## src/rtl/ascon_aead_sequencer_if.sv

```systemverilog
// Stream-side bus of the ASCON AEAD sequencer.
// Carries the command handshake, the AD/message beat handshake, the output
// block pulse, the tag pulse and the status flags.
//   master : system bus / DMA front end (drives cmd_* and in_*)
//   slave  : ascon_aead_sequencer (drives cmd_ready, in_ready, out_*, tag*, busy, err)
interface ascon_aead_sequencer_if;
  localparam int unsigned KEY_W = 128;
  localparam int unsigned BLK_W = 64;
  localparam int unsigned LEN_W = 4;

  // command channel
  logic             cmd_valid;
  logic             cmd_ready;
  logic             cmd_encrypt;
  logic             cmd_has_ad;
  logic [KEY_W-1:0] cmd_key;
  logic [KEY_W-1:0] cmd_nonce;

  // data beat channel (byte 0 in the most significant byte)
  logic             in_valid;
  logic             in_ready;
  logic [BLK_W-1:0] in_data;
  logic [LEN_W-1:0] in_len;
  logic             in_last;

  // result pulses and status
  logic             out_valid;
  logic [BLK_W-1:0] out_data;
  logic [LEN_W-1:0] out_len;
  logic             tag_valid;
  logic [KEY_W-1:0] tag;
  logic             busy;
  logic             err;

  modport master (
    output cmd_valid, cmd_encrypt, cmd_has_ad, cmd_key, cmd_nonce,
    output in_valid, in_data, in_len, in_last,
    input  cmd_ready, in_ready,
    input  out_valid, out_data, out_len, tag_valid, tag, busy, err
  );

  modport slave (
    input  cmd_valid, cmd_encrypt, cmd_has_ad, cmd_key, cmd_nonce,
    input  in_valid, in_data, in_len, in_last,
    output cmd_ready, in_ready,
    output out_valid, out_data, out_len, tag_valid, tag, busy, err
  );
endinterface

```

## src/rtl/ascon_aead_sequencer.sv

```systemverilog
// Sequences one ASCON_AEAD core through a full AEAD operation: command
// accept, initialization, AD blocks (with the extra padding block when the
// last AD block is full), message blocks and finalization. All cycle
// counting for the core lives here.
// Ports:
//   clk, nRST         clock, synchronous active-low reset
//   bus (slave)       command / beat / result / status stream side
//   core_start        high for the A initialization cycles
//   core_mode         {has_ad, encrypt} captured at command accept
//   core_key/nonce    captured at command accept
//   core_blockin      registered beat data
//   core_datalen      registered beat length, 0 during padding blocks
//   core_Tag, core_CTblock, core_CTv, core_Tv   results from the core
module ascon_aead_sequencer #(
  parameter int unsigned A = 12,
  parameter int unsigned B = 6
) (
  input  logic                  clk,
  input  logic                  nRST,
  ascon_aead_sequencer_if.slave bus,
  output logic                  core_start,
  output logic [1:0]            core_mode,
  output logic [127:0]          core_key,
  output logic [127:0]          core_nonce,
  output logic [63:0]           core_blockin,
  output logic [3:0]            core_datalen,
  input  logic [127:0]          core_Tag,
  input  logic [63:0]           core_CTblock,
  input  logic                  core_CTv,
  input  logic                  core_Tv
);

  localparam int unsigned BLK_W   = 64;
  localparam int unsigned LEN_W   = 4;
  localparam int unsigned CNT_MAX = (A > B) ? A : B;
  localparam int unsigned CNT_W   = (CNT_MAX > 1) ? $clog2(CNT_MAX) : 1;
  localparam int unsigned FULL    = 8;

  typedef enum logic [3:0] {
    IDLE     = 4'd0,
    INIT     = 4'd1,
    AD_WAIT  = 4'd2,
    AD_PERM  = 4'd3,
    AD_PAD   = 4'd4,
    MSG_WAIT = 4'd5,
    MSG_PERM = 4'd6,
    FINAL    = 4'd7,
    DONE     = 4'd8
  } state_t;

  state_t           state;
  state_t           state_nxt;
  logic [CNT_W-1:0] cnt;
  logic             last_q;

  logic cmd_fire;
  logic in_fire;
  logic beat_bad;
  logic beat_ok;
  logic cnt_a_done;
  logic cnt_b_done;
  logic len_full;

  // Keep bytes 0..len-1 (byte 0 is the MSB); len >= 8 keeps everything.
  function automatic logic [BLK_W-1:0] byte_mask(input logic [LEN_W-1:0] len);
    if (len >= LEN_W'(FULL)) begin
      byte_mask = '1;
    end else begin
      byte_mask = ~({BLK_W{1'b1}} >> {len, 3'b000});
    end
  endfunction

  // Handshake qualification and phase-counter terminal counts.
  always_comb begin
    cmd_fire   = bus.cmd_valid && bus.cmd_ready && (state == IDLE);
    in_fire    = bus.in_valid && bus.in_ready &&
                 ((state == AD_WAIT) || (state == MSG_WAIT));
    // Zero-length beats are only legal as the final message beat.
    beat_bad   = in_fire &&
                 ((bus.in_len > LEN_W'(FULL)) ||
                  ((bus.in_len == '0) && ((state == AD_WAIT) || !bus.in_last)));
    beat_ok    = in_fire && !beat_bad;
    cnt_a_done = (cnt == CNT_W'(A - 1));
    cnt_b_done = (cnt == CNT_W'(B - 1));
    len_full   = (core_datalen == LEN_W'(FULL));
  end

  // Next-state decode.
  always_comb begin
    state_nxt = state;
    case (state)
      IDLE: begin
        if (cmd_fire) state_nxt = INIT;
      end
      INIT: begin
        if (cnt_a_done) state_nxt = core_mode[1] ? AD_WAIT : MSG_WAIT;
      end
      AD_WAIT: begin
        if (beat_ok) state_nxt = AD_PERM;
      end
      AD_PERM: begin
        if (cnt_b_done) begin
          if (!last_q)       state_nxt = AD_WAIT;
          else if (len_full) state_nxt = AD_PAD;
          else               state_nxt = MSG_WAIT;
        end
      end
      AD_PAD: begin
        if (cnt_b_done) state_nxt = MSG_WAIT;
      end
      MSG_WAIT: begin
        if (beat_ok) state_nxt = MSG_PERM;
      end
      MSG_PERM: begin
        // A short final block needs no permutation before finalization.
        if (last_q && !len_full && (cnt == '0)) state_nxt = FINAL;
        else if (cnt_b_done)                    state_nxt = last_q ? FINAL : MSG_WAIT;
      end
      FINAL: begin
        if (cnt_a_done) state_nxt = DONE;
      end
      DONE: begin
        state_nxt = IDLE;
      end
      default: begin
        state_nxt = IDLE;
      end
    endcase
  end

  // State, phase counter and every registered output.
  always_ff @(posedge clk) begin
    if (!nRST) begin
      state         <= IDLE;
      cnt           <= '0;
      last_q        <= 1'b0;
      core_start    <= 1'b0;
      core_mode     <= '0;
      core_key      <= '0;
      core_nonce    <= '0;
      core_blockin  <= '0;
      core_datalen  <= '0;
      bus.cmd_ready <= 1'b0;
      bus.in_ready  <= 1'b0;
      bus.out_valid <= 1'b0;
      bus.out_data  <= '0;
      bus.out_len   <= '0;
      bus.tag_valid <= 1'b0;
      bus.tag       <= '0;
      bus.busy      <= 1'b0;
      bus.err       <= 1'b0;
    end else begin
      state         <= state_nxt;
      // Counter restarts on every state change, so each phase counts from 0.
      cnt           <= (state_nxt != state) ? '0 : cnt + CNT_W'(1);
      bus.cmd_ready <= (state_nxt == IDLE);
      bus.in_ready  <= (state_nxt == AD_WAIT) || (state_nxt == MSG_WAIT);
      bus.busy      <= (state_nxt != IDLE);
      bus.out_valid <= 1'b0;
      bus.tag_valid <= 1'b0;

      case (state)
        IDLE: begin
          if (cmd_fire) begin
            core_key   <= bus.cmd_key;
            core_nonce <= bus.cmd_nonce;
            core_mode  <= {bus.cmd_has_ad, bus.cmd_encrypt};
            core_start <= 1'b1;
            bus.err    <= 1'b0;
            bus.tag    <= '0;
          end
        end
        INIT: begin
          if (cnt_a_done) core_start <= 1'b0;
        end
        AD_WAIT, MSG_WAIT: begin
          if (beat_ok) begin
            core_blockin <= bus.in_data;
            core_datalen <= bus.in_len;
            last_q       <= bus.in_last;
          end
          if (beat_bad) bus.err <= 1'b1;
        end
        AD_PERM: begin
          // A full last AD block is followed by an empty padding block.
          if (cnt_b_done && last_q && len_full) core_datalen <= '0;
        end
        MSG_PERM: begin
          if (cnt == '0) begin
            bus.out_data  <= core_CTblock & byte_mask(core_datalen);
            bus.out_len   <= core_datalen;
            bus.out_valid <= 1'b1;
            if (!core_CTv) bus.err <= 1'b1;
          end
          if (cnt_b_done && last_q && len_full) core_datalen <= '0;
        end
        FINAL: begin
          if (cnt_a_done) begin
            bus.tag       <= core_Tag;
            bus.tag_valid <= 1'b1;
            if (!core_Tv) bus.err <= 1'b1;
          end
        end
        default: begin
        end
      endcase
    end
  end

endmodule
```

## src/flat_wrapper.sv

```systemverilog
// flat-port wrapper written by rule: the top's interface ports become plain ports
module ascon_aead_sequencer_flat 
#(
  parameter int unsigned A = 12,
  parameter int unsigned B = 6
)
  (clk, nRST, core_start, core_mode, core_key, core_nonce, core_blockin, core_datalen, core_Tag, core_CTblock, core_CTv, core_Tv, bus_cmd_valid, bus_cmd_encrypt, bus_cmd_has_ad, bus_cmd_key, bus_cmd_nonce, bus_in_valid, bus_in_data, bus_in_len, bus_in_last, bus_cmd_ready, bus_in_ready, bus_out_valid, bus_out_data, bus_out_len, bus_tag_valid, bus_tag, bus_busy, bus_err);
  ascon_aead_sequencer_if bus_i ();
  input  logic clk;
  input  logic nRST;
  output logic core_start;
  output logic [1:0] core_mode;
  output logic [127:0] core_key;
  output logic [127:0] core_nonce;
  output logic [63:0] core_blockin;
  output logic [3:0] core_datalen;
  input  logic [127:0] core_Tag;
  input  logic [63:0] core_CTblock;
  input  logic core_CTv;
  input  logic core_Tv;
  input wire logic [$bits(bus_i.cmd_valid)-1:0] bus_cmd_valid;
  input wire logic [$bits(bus_i.cmd_encrypt)-1:0] bus_cmd_encrypt;
  input wire logic [$bits(bus_i.cmd_has_ad)-1:0] bus_cmd_has_ad;
  input wire logic [$bits(bus_i.cmd_key)-1:0] bus_cmd_key;
  input wire logic [$bits(bus_i.cmd_nonce)-1:0] bus_cmd_nonce;
  input wire logic [$bits(bus_i.in_valid)-1:0] bus_in_valid;
  input wire logic [$bits(bus_i.in_data)-1:0] bus_in_data;
  input wire logic [$bits(bus_i.in_len)-1:0] bus_in_len;
  input wire logic [$bits(bus_i.in_last)-1:0] bus_in_last;
  output wire logic [$bits(bus_i.cmd_ready)-1:0] bus_cmd_ready;
  output wire logic [$bits(bus_i.in_ready)-1:0] bus_in_ready;
  output wire logic [$bits(bus_i.out_valid)-1:0] bus_out_valid;
  output wire logic [$bits(bus_i.out_data)-1:0] bus_out_data;
  output wire logic [$bits(bus_i.out_len)-1:0] bus_out_len;
  output wire logic [$bits(bus_i.tag_valid)-1:0] bus_tag_valid;
  output wire logic [$bits(bus_i.tag)-1:0] bus_tag;
  output wire logic [$bits(bus_i.busy)-1:0] bus_busy;
  output wire logic [$bits(bus_i.err)-1:0] bus_err;
  assign bus_i.cmd_valid = bus_cmd_valid;
  assign bus_i.cmd_encrypt = bus_cmd_encrypt;
  assign bus_i.cmd_has_ad = bus_cmd_has_ad;
  assign bus_i.cmd_key = bus_cmd_key;
  assign bus_i.cmd_nonce = bus_cmd_nonce;
  assign bus_i.in_valid = bus_in_valid;
  assign bus_i.in_data = bus_in_data;
  assign bus_i.in_len = bus_in_len;
  assign bus_i.in_last = bus_in_last;
  assign bus_cmd_ready = bus_i.cmd_ready;
  assign bus_in_ready = bus_i.in_ready;
  assign bus_out_valid = bus_i.out_valid;
  assign bus_out_data = bus_i.out_data;
  assign bus_out_len = bus_i.out_len;
  assign bus_tag_valid = bus_i.tag_valid;
  assign bus_tag = bus_i.tag;
  assign bus_busy = bus_i.busy;
  assign bus_err = bus_i.err;
  ascon_aead_sequencer #(.A(A), .B(B)) u_core (.clk(clk), .nRST(nRST), .bus(bus_i), .core_start(core_start), .core_mode(core_mode), .core_key(core_key), .core_nonce(core_nonce), .core_blockin(core_blockin), .core_datalen(core_datalen), .core_Tag(core_Tag), .core_CTblock(core_CTblock), .core_CTv(core_CTv), .core_Tv(core_Tv));
endmodule
```

## config.mk

```make
export PLATFORM = ihp-sg13g2
export DESIGN_NAME = ascon_aead_sequencer_flat
export DESIGN_NICKNAME = d
export VERILOG_FILES = /design/src/rtl/ascon_aead_sequencer_if.sv /design/src/rtl/ascon_aead_sequencer.sv /design/src/flat_wrapper.sv
export SDC_FILE = /design/constraint.sdc
export NUM_CORES = 1
export LEC_CHECK = 0
export BUFFER_PORTS_ARGS = -buffer_cell sg13g2_buf_2
export CORE_AREA = 20 20 389 392
export CTS_CLUSTER_DIAMETER = 80
export CTS_CLUSTER_SIZE = 4
export DETAILED_ROUTE_END_ITERATION = 6
export DIE_AREA = 0 0 409 412
export SETUP_SLACK_MARGIN = 0.3
export SLEW_MARGIN = 0
export SYNTH_ARGS = -nofsm -noshare
export SYNTH_HDL_FRONTEND = slang
export SYNTH_SLANG_ARGS = --single-unit
```

## constraint.sdc

```tcl
create_clock -name clk -period 4 [get_ports clk]
set_clock_uncertainty 0.1 [all_clocks]
set_input_delay 0.4 -clock clk [delete_from_list [all_inputs] [get_ports clk]]
set_output_delay 0.4 -clock clk [all_outputs]
set_load 0.005 [all_outputs]
```

Word-level counts from Yosys, hierarchy flattened

Cells that the tools add are included.

$add $sub $neg: 1
Order comparisons: 2
Equal/unequal tests: 22
Shifts and indexed selects: 1
Multiplexer cells: 36
Bitwise logic cells: 3
Reduce and logical (&&, ||, !) cells: 39

Operators by type and width:

| kind                    | count |
|---|---|
| $mux W128               | 2 |
| $mux W64                | 4 |
| $pmux W128 S2           | 1 |
| $and A64 B64 Y64        | 1 |
| $not A64 Y64            | 1 |
| $shr A64 B7 Y64 const A | 1 |
| $mux W4                 | 12 |
| $pmux W4 S8             | 1 |
| $eq A4 B3 Y1 const B    | 6 |
| $logic_not A4 Y1        | 4 |
| $ne A2 B1 Y1 const B    | 7 |
| $eq A4 B2 Y1 const B    | 3 |
| $logic_and A1 B1 Y1     | 11 |
| $mux W1                 | 11 |
| $reduce_and A2 Y1       | 5 |
| $reduce_and A3 Y1       | 3 |
| $eq A4 B4 Y1 const B    | 2 |
| $pmux W4 S2             | 1 |
| $reduce_bool A4 Y1      | 2 |
| $reduce_and A7 Y1       | 1 |
| $reduce_bool A2 Y1      | 3 |
| $reduce_or A2 Y1        | 3 |
| $add A4 B1 Y4 const B   | 1 |
| $eq A4 B1 Y1 const B    | 1 |
| other kinds (11)        | 17 |

Bits in registers: 538
Input bits: 525
Output and inout port bits: 529
Logic and storage cells: 122

Logic depth before layout (Yosys ltp)

Gate-level depths: netlist (run 1).

Depth in word-level cells: 11
Mapped depth: 11
Mapped depth without buffers: 7

Worst setup path before layout (run 1)

Ideal clock, no wire load.

Path kind: input port to flip-flop
Start: input bus_in_len[0]
End: register u_core.core_datalen[2]
Setup time: 117 ps
Data arrival time: 1285 ps
Required time: 3783 ps
Path slack: 2498 ps
Cell stages on the path: 9
Path buffers: 2
Cells stage by stage: nor3_1 -> nor2_1 -> a21oi_1 -> and4_1 -> buf_8 -> buf_16 -> nand3_1 -> o21ai_1 -> and2_1

Cells in the longest elaborated chain, start to end: 8
Elaborated cells on any way between the ends: 9
Classes of those cells: 1 x order compare; 1 x eq/ne; 7 x reduce/logical

RTL lines:

| item                                                 | line                        | text |
|---|---|---|
| start: declaration                                   | flat_wrapper.sv:28          | `input wire logic [$bits(bus_i.in_len)-1:0] bus_in_len;` |
| branches (longest 2 deep; another with $gt A4 B4 Y1) | -                           |  |
| $logic_or A1 B1 Y1 *                                 | ascon_aead_sequencer.sv:80  | `((bus.in_len > LEN_W'(FULL)) \|\|` |
| $logic_and A1 B1 Y1 *                                | ascon_aead_sequencer.sv:79  | `beat_bad = in_fire &&` |
| $logic_not A1 Y1 *                                   | ascon_aead_sequencer.sv:82  | `beat_ok = in_fire && !beat_bad;` |
| $logic_and A1 B1 Y1 *                                | ascon_aead_sequencer.sv:82  |  |
| $ne A2 B1 Y1 (no source line) *                      | -                           |  |
| $reduce_and A3 Y1 (no source line) *                 | -                           |  |
| end signal: assignment                               | ascon_aead_sequencer.sv:179 | `core_datalen <= bus.in_len;` |
| end: declaration                                     | ascon_aead_sequencer.sv:26  | `output logic [3:0] core_datalen,` |

Mark *: on every way between the ends.
A chain may end at the register's enable or synchronous reset.

Final worst setup path (run 1)

Start: register u_core.state[0]
End: register u_core.core_blockin[24]

Cells in the longest elaborated chain, start to end: 8
Elaborated cells on any way between the ends: 12
Classes of those cells: 2 x eq/ne; 10 x reduce/logical

RTL lines:

| item                                 | line                                                                                | text |
|---|---|---|
| start: declaration                   | ascon_aead_sequencer.sv:51                                                          | `state_t state;` |
| start signal: assignment             | ascon_aead_sequencer.sv:153                                                         | `state <= state_nxt;` |
| $eq A4 B2 Y1                         | ascon_aead_sequencer.sv:77, ascon_aead_sequencer.sv:81, ascon_aead_sequencer.sv:162 |  |
| $logic_or A1 B1 Y1                   | ascon_aead_sequencer.sv:81                                                          | `((bus.in_len == '0) && ((state == AD_WAIT) \|\| !bus.in_last)));` |
| $logic_and A1 B1 Y1                  | ascon_aead_sequencer.sv:81                                                          |  |
| $logic_or A1 B1 Y1                   | ascon_aead_sequencer.sv:80                                                          |  |
| $logic_and A1 B1 Y1                  | ascon_aead_sequencer.sv:79                                                          |  |
| $logic_not A1 Y1                     | ascon_aead_sequencer.sv:82                                                          |  |
| $logic_and A1 B1 Y1                  | ascon_aead_sequencer.sv:82                                                          |  |
| $reduce_and A2 Y1 (no source line) * | -                                                                                   |  |
| end signal: assignment               | ascon_aead_sequencer.sv:178                                                         | `core_blockin <= bus.in_data;` |
| end: declaration                     | ascon_aead_sequencer.sv:25                                                          | `output logic [63:0] core_blockin,` |

Every way passes the cells marked *; elsewhere a longest branch is shown, timed or not.

==> summary.txt, run 1 <==
Post-route ant nets - 0
Clock sinks - 538
Internal power - 15.1 mW
Setup Crit Path Kind - reg -> reg
Total GRT Usage - 0.107
Crit. End Element - flip-flop
Comb pwr share - 0.057
Tap Cells - 0
Net Switching - 3.01 mW
CP arrival - 2.52 ns
Final #Nets - 5069
H-Tree Depth - 5
Worst-path maximum fanout - 8
Skew-Pair Late Insertion Delay - 0.42 ns
Minimum clock period - 2.34 ns
Drt via density - 5.45
Ant diodes - 0
Mean Syn Cell Area - 18.0 µm²
CTS buffer count - 186
Switch share - 0.166
Hold slack - 0.0931 ns
# Max-Cap Violations - 0
Unrepaired setup endpoints after global routing - false
Initial antenna violation count - 0
Residual DRC - 0
FILL cells - 7086
Share of post-route cells with drive strength above 1 - 0.278
Cts repair resizes - 0
CTS tree - done
GPL Wtd Cong - 0.656
Worst Max-Slew Pin Slew - 0.578 ns
Wire per inst - 33.8 µm
PortBufs - 1053
Worst reg2reg setup slack - 1.66 ns
Max-Slew Margin vs Limit - 0.770
Power share of the clock group - 0.527
Post-synthesis sequential area ratio - 0.652
Grt total ovfl - 0
Die footprint - 169000 µm²
Clk root buf - buf_16
Ports - 1054
Main area contributors after synthesis - dfrbpq_1, nand2_1, a21oi_1, a22oi_1, inv_1
Yosys reg bits - 538
CTS max path bufs - 4
Dominant cell type by area after synthesis - dfrbpq_1
Max-fanout violation count - 1
Post-CTS Setup Bufs - 0
Power per cell area - 257 nW/µm²
Post-synth cell types - 36
Required time of the critical path - 4.18 ns
Area grow syn2layout - 74.2%
Vias - 24848
Die height - 412 µm
Pin count of the biggest net entering global routing - 17
Worst VDD drop - 5.19 mV
Final-report max-slew violation count - 0
Setup Total Neg Slack - 0 ns
Worst min-delay path class - in -> reg
Leak - 4740 nW
Synth top area share - 0.652
Seq pwr share - 0.416
Final period util - 0.584
Synthesized area - 40400 µm²
Final WL - 154 mm
Die Wd - 409 µm
Setup violations, final - 0
Most common flop cell mapped by yosys - dfrbpq_1
Status - finished with violations
Setup crit start kind - flip-flop
First-pass iteration count of the detailed router - 5
F_max - 428 MHz
Number of global-route vias before repair - 23186
Detailed Route Iter0 Violations - 1772
CORE AREA - 135000 µm²
Row count - 97
Yosys warnings - 1
Post-Synthesis Cells - 2244
Hold Fails Final Rpt - 0
Failing checks - max-fanout violations
Post-DP HPWL - 116 mm
CTS clk-pin slew, worst paths - 0.02 ns
Initial Utilization - 0.299
Global-route wire length before repair - 199 mm
## power by group through the flow
stage / Clock, mW / Sequential, mW / Combinational, mW
6_report: 9.53 / 7.54 / 1.03
3_5_place_dp: 0 / 7.58 / 0.697
4_1_cts: 9.58 / 7.53 / 0.865
3_3_place_gp: 0 / 7.58 / 0.692
2_1_floorplan: 0 / 7.57 / 0.278
5_1_grt: 9.86 / 7.54 / 1.11
## path summary, 6_finish.rpt
kind,start,end,cells after the start
max,u_core.state[0],u_core.core_blockin[24],13
min,bus_cmd_key[44],u_core.core_key[44],3
max reg2reg,u_core.state[0],u_core.core_blockin[24],13
min reg2reg,u_core.bus.err,u_core.bus.err,2
## synthesized netlist by cell type (all sizes together) (6+ instances only)
library cell  number
nand2            682
dfrbpq           538
a21oi            359
a22oi            177
inv              170
buf              168
nor2              42
nand3             24
nor3              16
o21ai             16
and2               9
nand2b             9
nor4               7
nand4              6
## state kept, by name, indices dropped and copies added (netlist names), 2 cells and up
signal and count:
u_core.core_nonce 128, u_core.core_datalen 4, u_core.bus.out_len 4, u_core.bus.out_data 64
u_core.state 4, u_core.bus.tag 128, u_core.core_key 128, u_core.core_mode 2
u_core.core_blockin 64, u_core.cnt 4
## repair_timing
item / 4_1_cts / 5_1_grt
setup endpoints to repair: 0 / 0
hold buffers: 255 / 209
hold endpoints to repair: 255 / 209
## layout by cell type, fill, tap and decap left out
master | synthesis | final
a21o_1 | 1 | 1
nand2b_1 | 7 | 7
nor2b_1 | 2 | 2
tiehi | 1 | 538
nor3_2 | 2 | 2
nor2_1 | 36 | 36
a221oi_1 | 2 | 2
nand2_1 | 680 | 680
nor4_1 | 7 | 7
nand2_2 | 2 | 2
mux2_1 | 1 | 1
buf_4 | 17 | 1
a22oi_1 | 177 | 177
dfrbpq_1 | 538 | 538
nand3_1 | 24 | 24
a21oi_1 | 357 | 357
o21ai_1 | 16 | 16
or3_1 | 1 | 1
and3_1 | 1 | 1
a21oi_2 | 2 | 2
xnor2_1 | 4 | 4
nor2_2 | 6 | 6
and4_1 | 2 | 2
or4_1 | 1 | 1
inv_2 | 0 | 3
and2_1 | 9 | 9
buf_16 | 1 | 195
inv_1 | 170 | 174
xor2_1 | 2 | 2
nand4_1 | 6 | 6
nor3_1 | 14 | 14
buf_1 | 108 | 222
dlygate4sd3_1 | 0 | 464
nand3b_1 | 1 | 1
buf_2 | 35 | 1056
or2_1 | 2 | 2
nand2b_2 | 2 | 2
## routing by layer
metal	wire, µm	track usage	part of all wire	vias up
Metal2	77800	0.258	0.50	11657
Metal1	-	-	-	11973
Metal5	66	0	0.00043	-
Metal3	65700	0.170	0.43	1206
Metal4	10700	0.00790	0.069	12
## kinds of logic after synthesis
| family | synth area share |
|---|---|
| AOI/OAI and AO/OA | 0.133 |
| xor gates and xnor gates | 0.00215 |
| buffers and inverters | 0.0614 |
| DFF | 0.652 |
| muxes | 0.000449 |
| other | 0.000180 |
| and+or+nand+nor | 0.151 |
## layout make-up
type / count / area (µm²) / area share
multi-input combinational: 1367 / 11600 / 0.164
timing repair buffer: 1743 / 18800 / 0.267
sequential: 538 / 26400 / 0.374
clock buffer: 195 / 8850 / 0.126
inverter: 170 / 925 / 0.0131
tie: 538 / 3900 / 0.0554
clock inverter: 7 / 43.5 / 0.000618
## stage by stage
step                std cells   util  total power, mW  cell area (µm²)  setup WS [ns]
floorplan                2781      -             7.85            44300           2.50
global placement         3892  0.399             8.27            54000           1.66
detailed placement       3892  0.399             8.28            54000           1.59
CTS                      4349  0.496             18.0            67000           1.65
global route             4558  0.521             18.5            70400           1.40
finish                   4558  0.521             18.1            70400           1.66
## critical path: stages (launching register included)
cell	delay, ns
dfrbpq_1	0.21
buf_1	0.15
nand2b_2	0.20
mux2_1	0.16
nor2_2	0.10
buf_1	0.15
nand4_1	0.18
buf_1	0.18
buf_1	0.16
buf_1	0.14
buf_1	0.16
buf_1	0.17
nand2_1	0.07
a21oi_1	0.06
(Power assumes the default switching activity.)
==> run 2, diff against run 1 <==
==> constraint.sdc (replaced) <==
create_clock -name clk -period 2.2 [get_ports clk]
set_clock_uncertainty 0.1 [all_clocks]
set_input_delay 0.22 -clock clk [delete_from_list [all_inputs] [get_ports clk]]
set_output_delay 0.22 -clock clk [all_outputs]
set_load 0.005 [all_outputs]
==> run 2 against run 1 <==
  * The run still ends with max-fanout violations unresolved
  * Non-clock buffer count grew 91
  * Clock power grew 83%
  * Sequential power grew 82%
  * Die area is the same
  * Worst hold slack gained 0.0084 ns
  * Sequential share of layout area shrank 0.70 points
==> summary.txt, run 2 (synthesis results as in run 1) <==
Grt total ovfl - 0 (unchanged)
CTS clk-pin slew, worst paths - 0.02 ns (about the same)
Ports - 1054 (unchanged)
Number of global-route vias before repair - 25420 (was 23186)
Setup crit start kind - flip-flop (unchanged)
F_max - 563 MHz (was 428 MHz)
Worst-path maximum fanout - 8 (unchanged)
Hold slack - 0.101 ns (was 0.0931 ns)
Post-route ant nets - 0 (unchanged)
GPL Wtd Cong - 0.660 (was 0.656)
Final-report max-slew violation count - 0 (unchanged)
Total GRT Usage - 0.119 (was 0.107)
Row count - 97 (unchanged)
Final WL - 160 mm (was 154 mm)
Post-place setup slack - 0.363 ns (was 1.59 ns)
Initial Utilization - 0.299 (unchanged)
Worst VDD drop - 23.7 mV (was 5.19 mV)
CTS max path bufs - 4 (unchanged)
Worst Max-Slew Pin Slew - 0.505 ns (was 0.578 ns)
Biggest regs - u_core.bus.tag: 128 flops, u_core.core_key: 128 flops, u_core.core_nonce: 128 flops (unchanged)
Total power - 33.1 mW (was 18.1 mW)
Hold Fails Final Rpt - 0 (unchanged)
Detailed Route Iter0 Violations - 2041 (was 1772)
First-pass iteration count of the detailed router - 5 (unchanged)
Clock sinks - 538 (unchanged)
Residual DRC - 0 (unchanged)
Ant diodes - 0 (unchanged)
Share of post-route cells with drive strength above 1 - 0.280 (was 0.278)
Final period util - 0.807 (was 0.584)
Required time of the critical path - 2.36 ns (was 4.18 ns)
Vias - 25588 (was 24848)
Pin count of the biggest net entering global routing - 17 (unchanged)
Clk root buf - buf_16 (unchanged)
Setup ws final - 0.424 ns (was 1.66 ns)
Unrepaired setup endpoints after global routing - false (unchanged)
Drt via density - 5.50 (was 5.45)
Final cell count without fillers - 4649 (was 4558)
CP arrival - 1.93 ns (was 2.52 ns)
Register area - 26400 µm² (about the same)
Setup Crit Path Kind - reg -> reg (unchanged)
Wire per inst - 34.4 µm (was 33.8 µm)
FILL cells - 7018 (was 7086)
Die Wd - 409 µm (unchanged)
Tap Cells - 0 (unchanged)
CTS tree - done (unchanged)
Initial antenna violation count - 0 (unchanged)
Failing checks - max-fanout violations (unchanged)
CORE AREA - 135000 µm² (unchanged)
Worst min-delay path class - in -> reg (unchanged)
CTS buffer count - 186 (unchanged)
Crit. End Element - flip-flop (unchanged)
Crit path buf inv count - 3 (was 7)
Minimum clock period - 1.78 ns (was 2.34 ns)
Leak - 4680 nW (was 4740 nW)
Internal power - 27.5 mW (was 15.1 mW)
Setup violations, final - 0 (unchanged)
Global-route wire length before repair - 222 mm (was 199 mm)
Most frequent cells in the layout - buf_2, nand2_1, tiehi (was buf_2, nand2_1, dfrbpq_1, tiehi, dlygate4sd3_1)
Max-Slew Margin vs Limit - 0.799 (was 0.770)
Power per cell area - 461 nW/µm² (was 257 nW/µm²)
Die height - 412 µm (unchanged)
H-Tree Depth - 5 (unchanged)
Cell family with most CP delay - buffers and inverters (unchanged)
Inst Count DP - 3920 (was 3892)
# Max-Cap Violations - 0 (unchanged)
Net Switching - 5.57 mW (was 3.01 mW)
Cells along the critical path - buf_2, or2_1, o21ai_1, a21oi_1, and4_2, buf_2, buf_1, nand2_1, a21oi_1 (was buf_1, nand2b_2, mux2_1, nor2_2, buf_1, nand4_1, buf_1, buf_1, buf_1, buf_1, buf_1, nand2_1, a21oi_1)
Switch share - 0.168 (was 0.166)
Leading cell type in the layout, fill and taps excluded - buf_2 (unchanged)
Power share of the clock group - 0.526 (was 0.527)
Slowest stage delay, CP - 0.27 ns (was 0.21 ns)
Slowest cell on the critical path - and4_2 (was dfrbpq_1)
Setup Total Neg Slack - 0 ns (unchanged)
PortBufs - 1053 (unchanged)
Area of the multi-input gates - 11600 µm² (about the same)
Comb pwr share - 0.060 (was 0.057)
Seq pwr share - 0.414 (was 0.416)
Skew-Pair Late Insertion Delay - 0.40 ns (was 0.42 ns)
Final #Nets - 5160 (was 5069)
Max-fanout violation count - 1 (unchanged)
Die footprint - 169000 µm² (unchanged)
Status - finished with violations (unchanged)
Post-DP HPWL - 117 mm (was 116 mm)
Area grow syn2layout - 77.6% (was 74.2%)
run 2: worst paths after layout:
check                          startpoint                 endpoint  slack [ns]  cells after the start
setup / recovery          u_core.state[3]  u_core.core_blockin[17]        0.42                      9
hold / removal               bus_in_valid   u_core.core_datalen[0]        0.10                      4
setup reg to reg          u_core.state[3]  u_core.core_blockin[17]        0.42                      9
hold reg to reg   u_core.bus.out_data[38]  u_core.bus.out_data[38]        0.19                      2
run 2: layout make-up:
cell class	count	area share
clock buffer	195	0.123
clock inverter	7	0.000607
inverter	170	0.0129
multi-input combinational	1367	0.161
sequential	538	0.367
tie	538	0.0544
timing repair buffer	1834	0.280
run 2: stage by stage:
stage | instance area (µm²) | utilization
final | 71800 | 0.531
after floorplan | 44300 | -
after global routing | 71800 | 0.531
after detailed placement | 54300 | 0.402
after global placement | 54300 | 0.402
after CTS | 71700 | 0.531
run 2: what timing repair did:
item,CTS,global route
setup buffers,0,5
setup endpoints to repair,0,220
hold buffers,522,0
gates resized for setup,0,16
hold endpoints to repair,520,0
run 2: layer usage:
layer   vias to the layer above  global-route usage  wire (µm)
Metal5                        -                   0         43
Metal4                       15             0.00711      10600
Metal3                     1242               0.177      66700
Metal2                    12197               0.302      82400
Metal1                    12134                   -          -
run 2: power by group through the flow:
| stage | combinational (mW) | sequential (mW) | clock [mW] |
|---|---|---|---|
| final | 1.99 | 13.7 | 17.4 |
| after global routing | 2.15 | 13.7 | 17.9 |
| after CTS | 1.92 | 13.7 | 17.4 |
| after detailed placement | 1.30 | 13.8 | 0 |
| after global placement | 1.29 | 13.8 | 0 |
| after floorplan | 0.506 | 13.8 | 0 |
run 2: tightest hold or removal path, stage by stage:
cell	delay, ns
buf_2	0.07
and4_2	0.12
nand3_1	0.07
a21oi_1	0.06
==> run 3, diff against run 2 <==
--- a/config.mk
+++ b/config.mk
@@ -5,12 +5,13 @@
 export SDC_FILE = /design/constraint.sdc
 export NUM_CORES = 1
 export LEC_CHECK = 0
+export ABC_AREA = 1
 export BUFFER_PORTS_ARGS = -buffer_cell sg13g2_buf_2
-export CORE_AREA = 20 20 389 392
+export CORE_AREA = 20 20 393 396
 export CTS_CLUSTER_DIAMETER = 80
 export CTS_CLUSTER_SIZE = 4
 export DETAILED_ROUTE_END_ITERATION = 6
-export DIE_AREA = 0 0 409 412
+export DIE_AREA = 0 0 413 416
 export SETUP_SLACK_MARGIN = 0.3
 export SLEW_MARGIN = 0
 export SYNTH_ARGS = -nofsm -noshare
==> constraint.sdc (replaced) <==
create_clock -name clk -period 1.5 [get_ports clk]
set_clock_uncertainty 0.1 [all_clocks]
set_input_delay 0.15 -clock clk [delete_from_list [all_inputs] [get_ports clk]]
set_output_delay 0.15 -clock clk [all_outputs]
set_load 0.005 [all_outputs]
==> run 3 against run 2 <==
  * The run still ends with max-fanout violations unresolved
  * Non-clock buffer count up 201
  * Critical endpoint is now u_core.cnt[2]
  * Maximum frequency up 24%
  * Register-to-register slack worse by 0.35 ns
  * Combinational power up 130%
  * Critical path type unchanged
  * Sequential share of layout area down 3.7 points
==> summary.txt, run 3 <==
Hold Startpoint - nRST (was bus_in_valid)
Biggest regs - u_core.bus.tag: 128 flops, u_core.core_key: 128 flops, u_core.core_nonce: 128 flops (unchanged)
Reg2Reg Capture Point - u_core.cnt[2] (was u_core.core_blockin[17])
Slowest cell on the critical path - dfrbpq_2 (was and4_2)
DP Area - 56500 µm² (was 54300 µm²)
Tap Cells - 0 (unchanged)
Setup Crit Path Kind - reg -> reg (unchanged)
Crit. End Element - flip-flop (unchanged)
Leak - 4620 nW (was 4680 nW)
Worst reg2reg setup slack - 0.07 ns (was 0.42 ns)
Crit path buf inv count - 2 (was 3)
Number of global-route vias before repair - 26807 (was 25420)
Unrepaired setup endpoints after global routing - true (was false)
Register area - 26400 µm² (about the same)
Global-route wire length before repair - 228 mm (was 222 mm)
Power per cell area - 628 nW/µm² (was 461 nW/µm²)
WHS Path Cells - 5 (was 4)
Post-DP HPWL - 114 mm (was 117 mm)
CTS max path bufs - 4 (unchanged)
Die footprint - 172000 µm² (was 169000 µm²)
Slowest stage delay, CP - 0.20 ns (was 0.27 ns)
CTS clk-pin slew, worst paths - 0.02 ns (about the same)
Skew-Pair Late Insertion Delay - 0.40 ns (about the same)
Dominant cell type by area after synthesis - dfrbpq_1 (unchanged)
Setup crit start kind - flip-flop (unchanged)
Total power - 50.1 mW (was 33.1 mW)
Worst VDD drop - 13.9 mV (was 23.7 mV)
Post-synth cell types - 29 (was 36)
Row count - 98 (was 97)
F_max - 700 MHz (was 563 MHz)
Required time of the critical path - 1.66 ns (was 2.36 ns)
CORE AREA - 138000 µm² (was 135000 µm²)
Mean Syn Cell Area - 17.3 µm² (was 18.0 µm²)
Post-route ant nets - 0 (unchanged)
Total GRT Usage - 0.118 (was 0.119)
Final cell count without fillers - 4976 (was 4649)
Hold Fails Final Rpt - 0 (unchanged)
Commonest cells post-synth - dfrbpq_1, o21ai_1, inv_1 (was nand2_1, dfrbpq_1, a21oi_1)
Initial antenna violation count - 2 (was 0)
Share of post-route cells with drive strength above 1 - 0.329 (was 0.280)
Residual DRC - 0 (unchanged)
Final WL - 171 mm (was 160 mm)
CP dominant cell by count - nand2_2
Cells along the critical path - inv_2, nor2_1, nand2_2, nand2_1, nand2_1, nor2_2, nand2_2, nor2_2, nand2_2, xnor2_1, buf_2, nor3_2 (was buf_2, or2_1, o21ai_1, a21oi_1, and4_2, buf_2, buf_1, nand2_1, a21oi_1)
FILL cells - 6384 (was 7018)
Pin count of the biggest net entering global routing - 17 (unchanged)
Area grow syn2layout - 92.6% (was 77.6%)
Most frequent cells in the layout - buf_2, tiehi, dfrbpq_1 (was buf_2, nand2_1, tiehi)
Die height - 416 µm (was 412 µm)
WP depth - 12 (was 9)
Synth top area share - 0.636 (was 0.652)
First-pass iteration count of the detailed router - 7 (was 5)
Clk root buf - buf_16 (unchanged)
CTS buffer count - 184 (was 186)
H-Tree Depth - 5 (unchanged)
CP arrival - 1.59 ns (was 1.93 ns)
# Max-Cap Violations - 0 (unchanged)
Final-report max-slew violation count - 0 (unchanged)
Yosys warnings - 1 (unchanged)
Max-Slew Margin vs Limit - 0.860 (was 0.799)
Status - finished with violations (unchanged)
Vias - 27971 (was 25588)
Final period util - 0.953 (was 0.807)
Most common flop cell mapped by yosys - dfrbpq_1 (unchanged)
Wire per inst - 34.4 µm (about the same)
Minimum clock period - 1.43 ns (was 1.78 ns)
Failing checks - max-fanout violations (unchanged)
Drt via density - 5.62 (was 5.50)
Worst min-delay path class - in -> reg (unchanged)
Post-Synthesis Cells - 2395 (was 2244)
GPL Wtd Cong - 0.651 (was 0.660)
Final Instance Area - 79800 µm² (was 71800 µm²)
Hold slack - 0.0995 ns (was 0.101 ns)
Main area contributors after synthesis - dfrbpq_1, o21ai_1, a21oi_1, inv_1, nand3_1 (was dfrbpq_1, nand2_1, a21oi_1, a22oi_1, inv_1)
Cell family with most CP delay - simple AND/OR/NAND/NOR gates (was buffers and inverters)
Ports - 1054 (unchanged)
Synthesized area - 41400 µm² (was 40400 µm²)
Yosys reg bits - 538 (unchanged)
Inst Count DP - 4138 (was 3920)
Area of the multi-input gates - 11300 µm² (was 11600 µm²)
Die Wd - 413 µm (was 409 µm)
Final #Nets - 5490 (was 5160)
Register-to-Register Path Depth - 12 (was 9)
Worst Max-Slew Pin Slew - 0.350 ns (was 0.505 ns)
Max-fanout violation count - 1 (unchanged)
PortBufs - 1053 (unchanged)
Worst-path maximum fanout - 4 (was 8)
Leading cell type in the layout, fill and taps excluded - buf_2 (unchanged)
Post-synthesis sequential area ratio - 0.636 (was 0.652)
Grt total ovfl - 0 (unchanged)
Initial Utilization - 0.300 (was 0.299)
Clock sinks - 538 (unchanged)
RR Startpoint - u_core.cnt[3] (was u_core.state[3])
Setup violations, final - 0 (unchanged)
Hold path endpoint - u_core.state[3] (was u_core.core_datalen[0])
Detailed Route Iter0 Violations - 2150 (was 2041)
CTS tree - done (unchanged)
Most frequent cell after synthesis - dfrbpq_1 (was nand2_1)
run 3: cell types whose count changed after synthesis, moves of 13 or more:
cell | before | now
inv_1 | 170 | 446
buf_2 | 35 | 65
nand2_1 | 680 | 69
nor2_1 | 36 | 97
nand3_1 | 24 | 132
o21ai_1 | 16 | 459
a21oi_1 | 357 | 343
nand2_2 | 2 | 15
a22oi_1 | 177 | 64
run 3: layer usage:
layer / vias to the layer above / global-route usage / wire (µm)
Metal1: 12920 / - / -
Metal2: 13359 / 0.302 / 89500
Metal3: 1645 / 0.170 / 67300
Metal4: 47 / 0.0155 / 13800
Metal5: - / 0.000550 / 476
run 3: per-stage QoR:
stage	worst slack (ns)	TNS, ns	utilization
after floorplan	0.212	0	-
after CTS	0.164	0	0.556
after detailed placement	-0.105	-0.764	0.410
after global placement	0.0494	0	0.410
final	0.0709	0	0.578
after global routing	0.00617	0	0.578
run 3: power by group:
part,switching [mW],internal (mW)
Sequential,0.242,20.2
Combinational,1.94,2.56
Clock,6.67,18.5
Total,8.85,41.3
run 3: worst register-to-register path, stage by stage (launching register included):
cell and delay [ns]:
dfrbpq_2 0.20, inv_2 0.05, nor2_1 0.11, nand2_2 0.11
nand2_1 0.06, nand2_1 0.07, nor2_2 0.07, nand2_2 0.05
nor2_2 0.08, nand2_2 0.08, xnor2_1 0.10, buf_2 0.11
nor3_2 0.10
run 3: worst max-delay path by stage:
stage,from,end
floorplan,u_core.state[1],u_core.cnt[0]
global placement,u_core.state[1],u_core.bus.tag[47]
detailed placement,u_core.state[1],u_core.bus.tag[41]
CTS,u_core.state[0],u_core.core_blockin[33]
global route,u_core.state[3],u_core.bus.tag[24]
finish,u_core.cnt[3],u_core.cnt[2]
run 3: area by class of cell:
type / instances / area share
multi-input cells: 1214 / 0.142
clock inverters: 2 / 0.000136
tie cells: 538 / 0.0489
repair buffers: 2035 / 0.338
diodes: 1 / 0.0000682
flip-flops and latches: 538 / 0.331
clock buffers: 194 / 0.109
inverters: 454 / 0.0316
run 3: repair_timing:
action	in CTS	in global routing
pin swaps	64	87
gates resized for setup	278	254
hold buffers	522	1
endpoints found under the setup margin	531	538
setup buffers	56	62
hold endpoints to repair	521	1
run 3: cells by family (layout without fill, tap and decap cells):
kind of cell,Yosys count,count (layout),synth area share
AOI/OAI and AO/OA,869,869,0.193
buffers and inverters,642,2685,0.0996
DFF,538,538,0.636
and+or+nand+nor,342,342,0.0695
xor gates and xnor gates,3,3,0.00105
other,1,539,0.000175
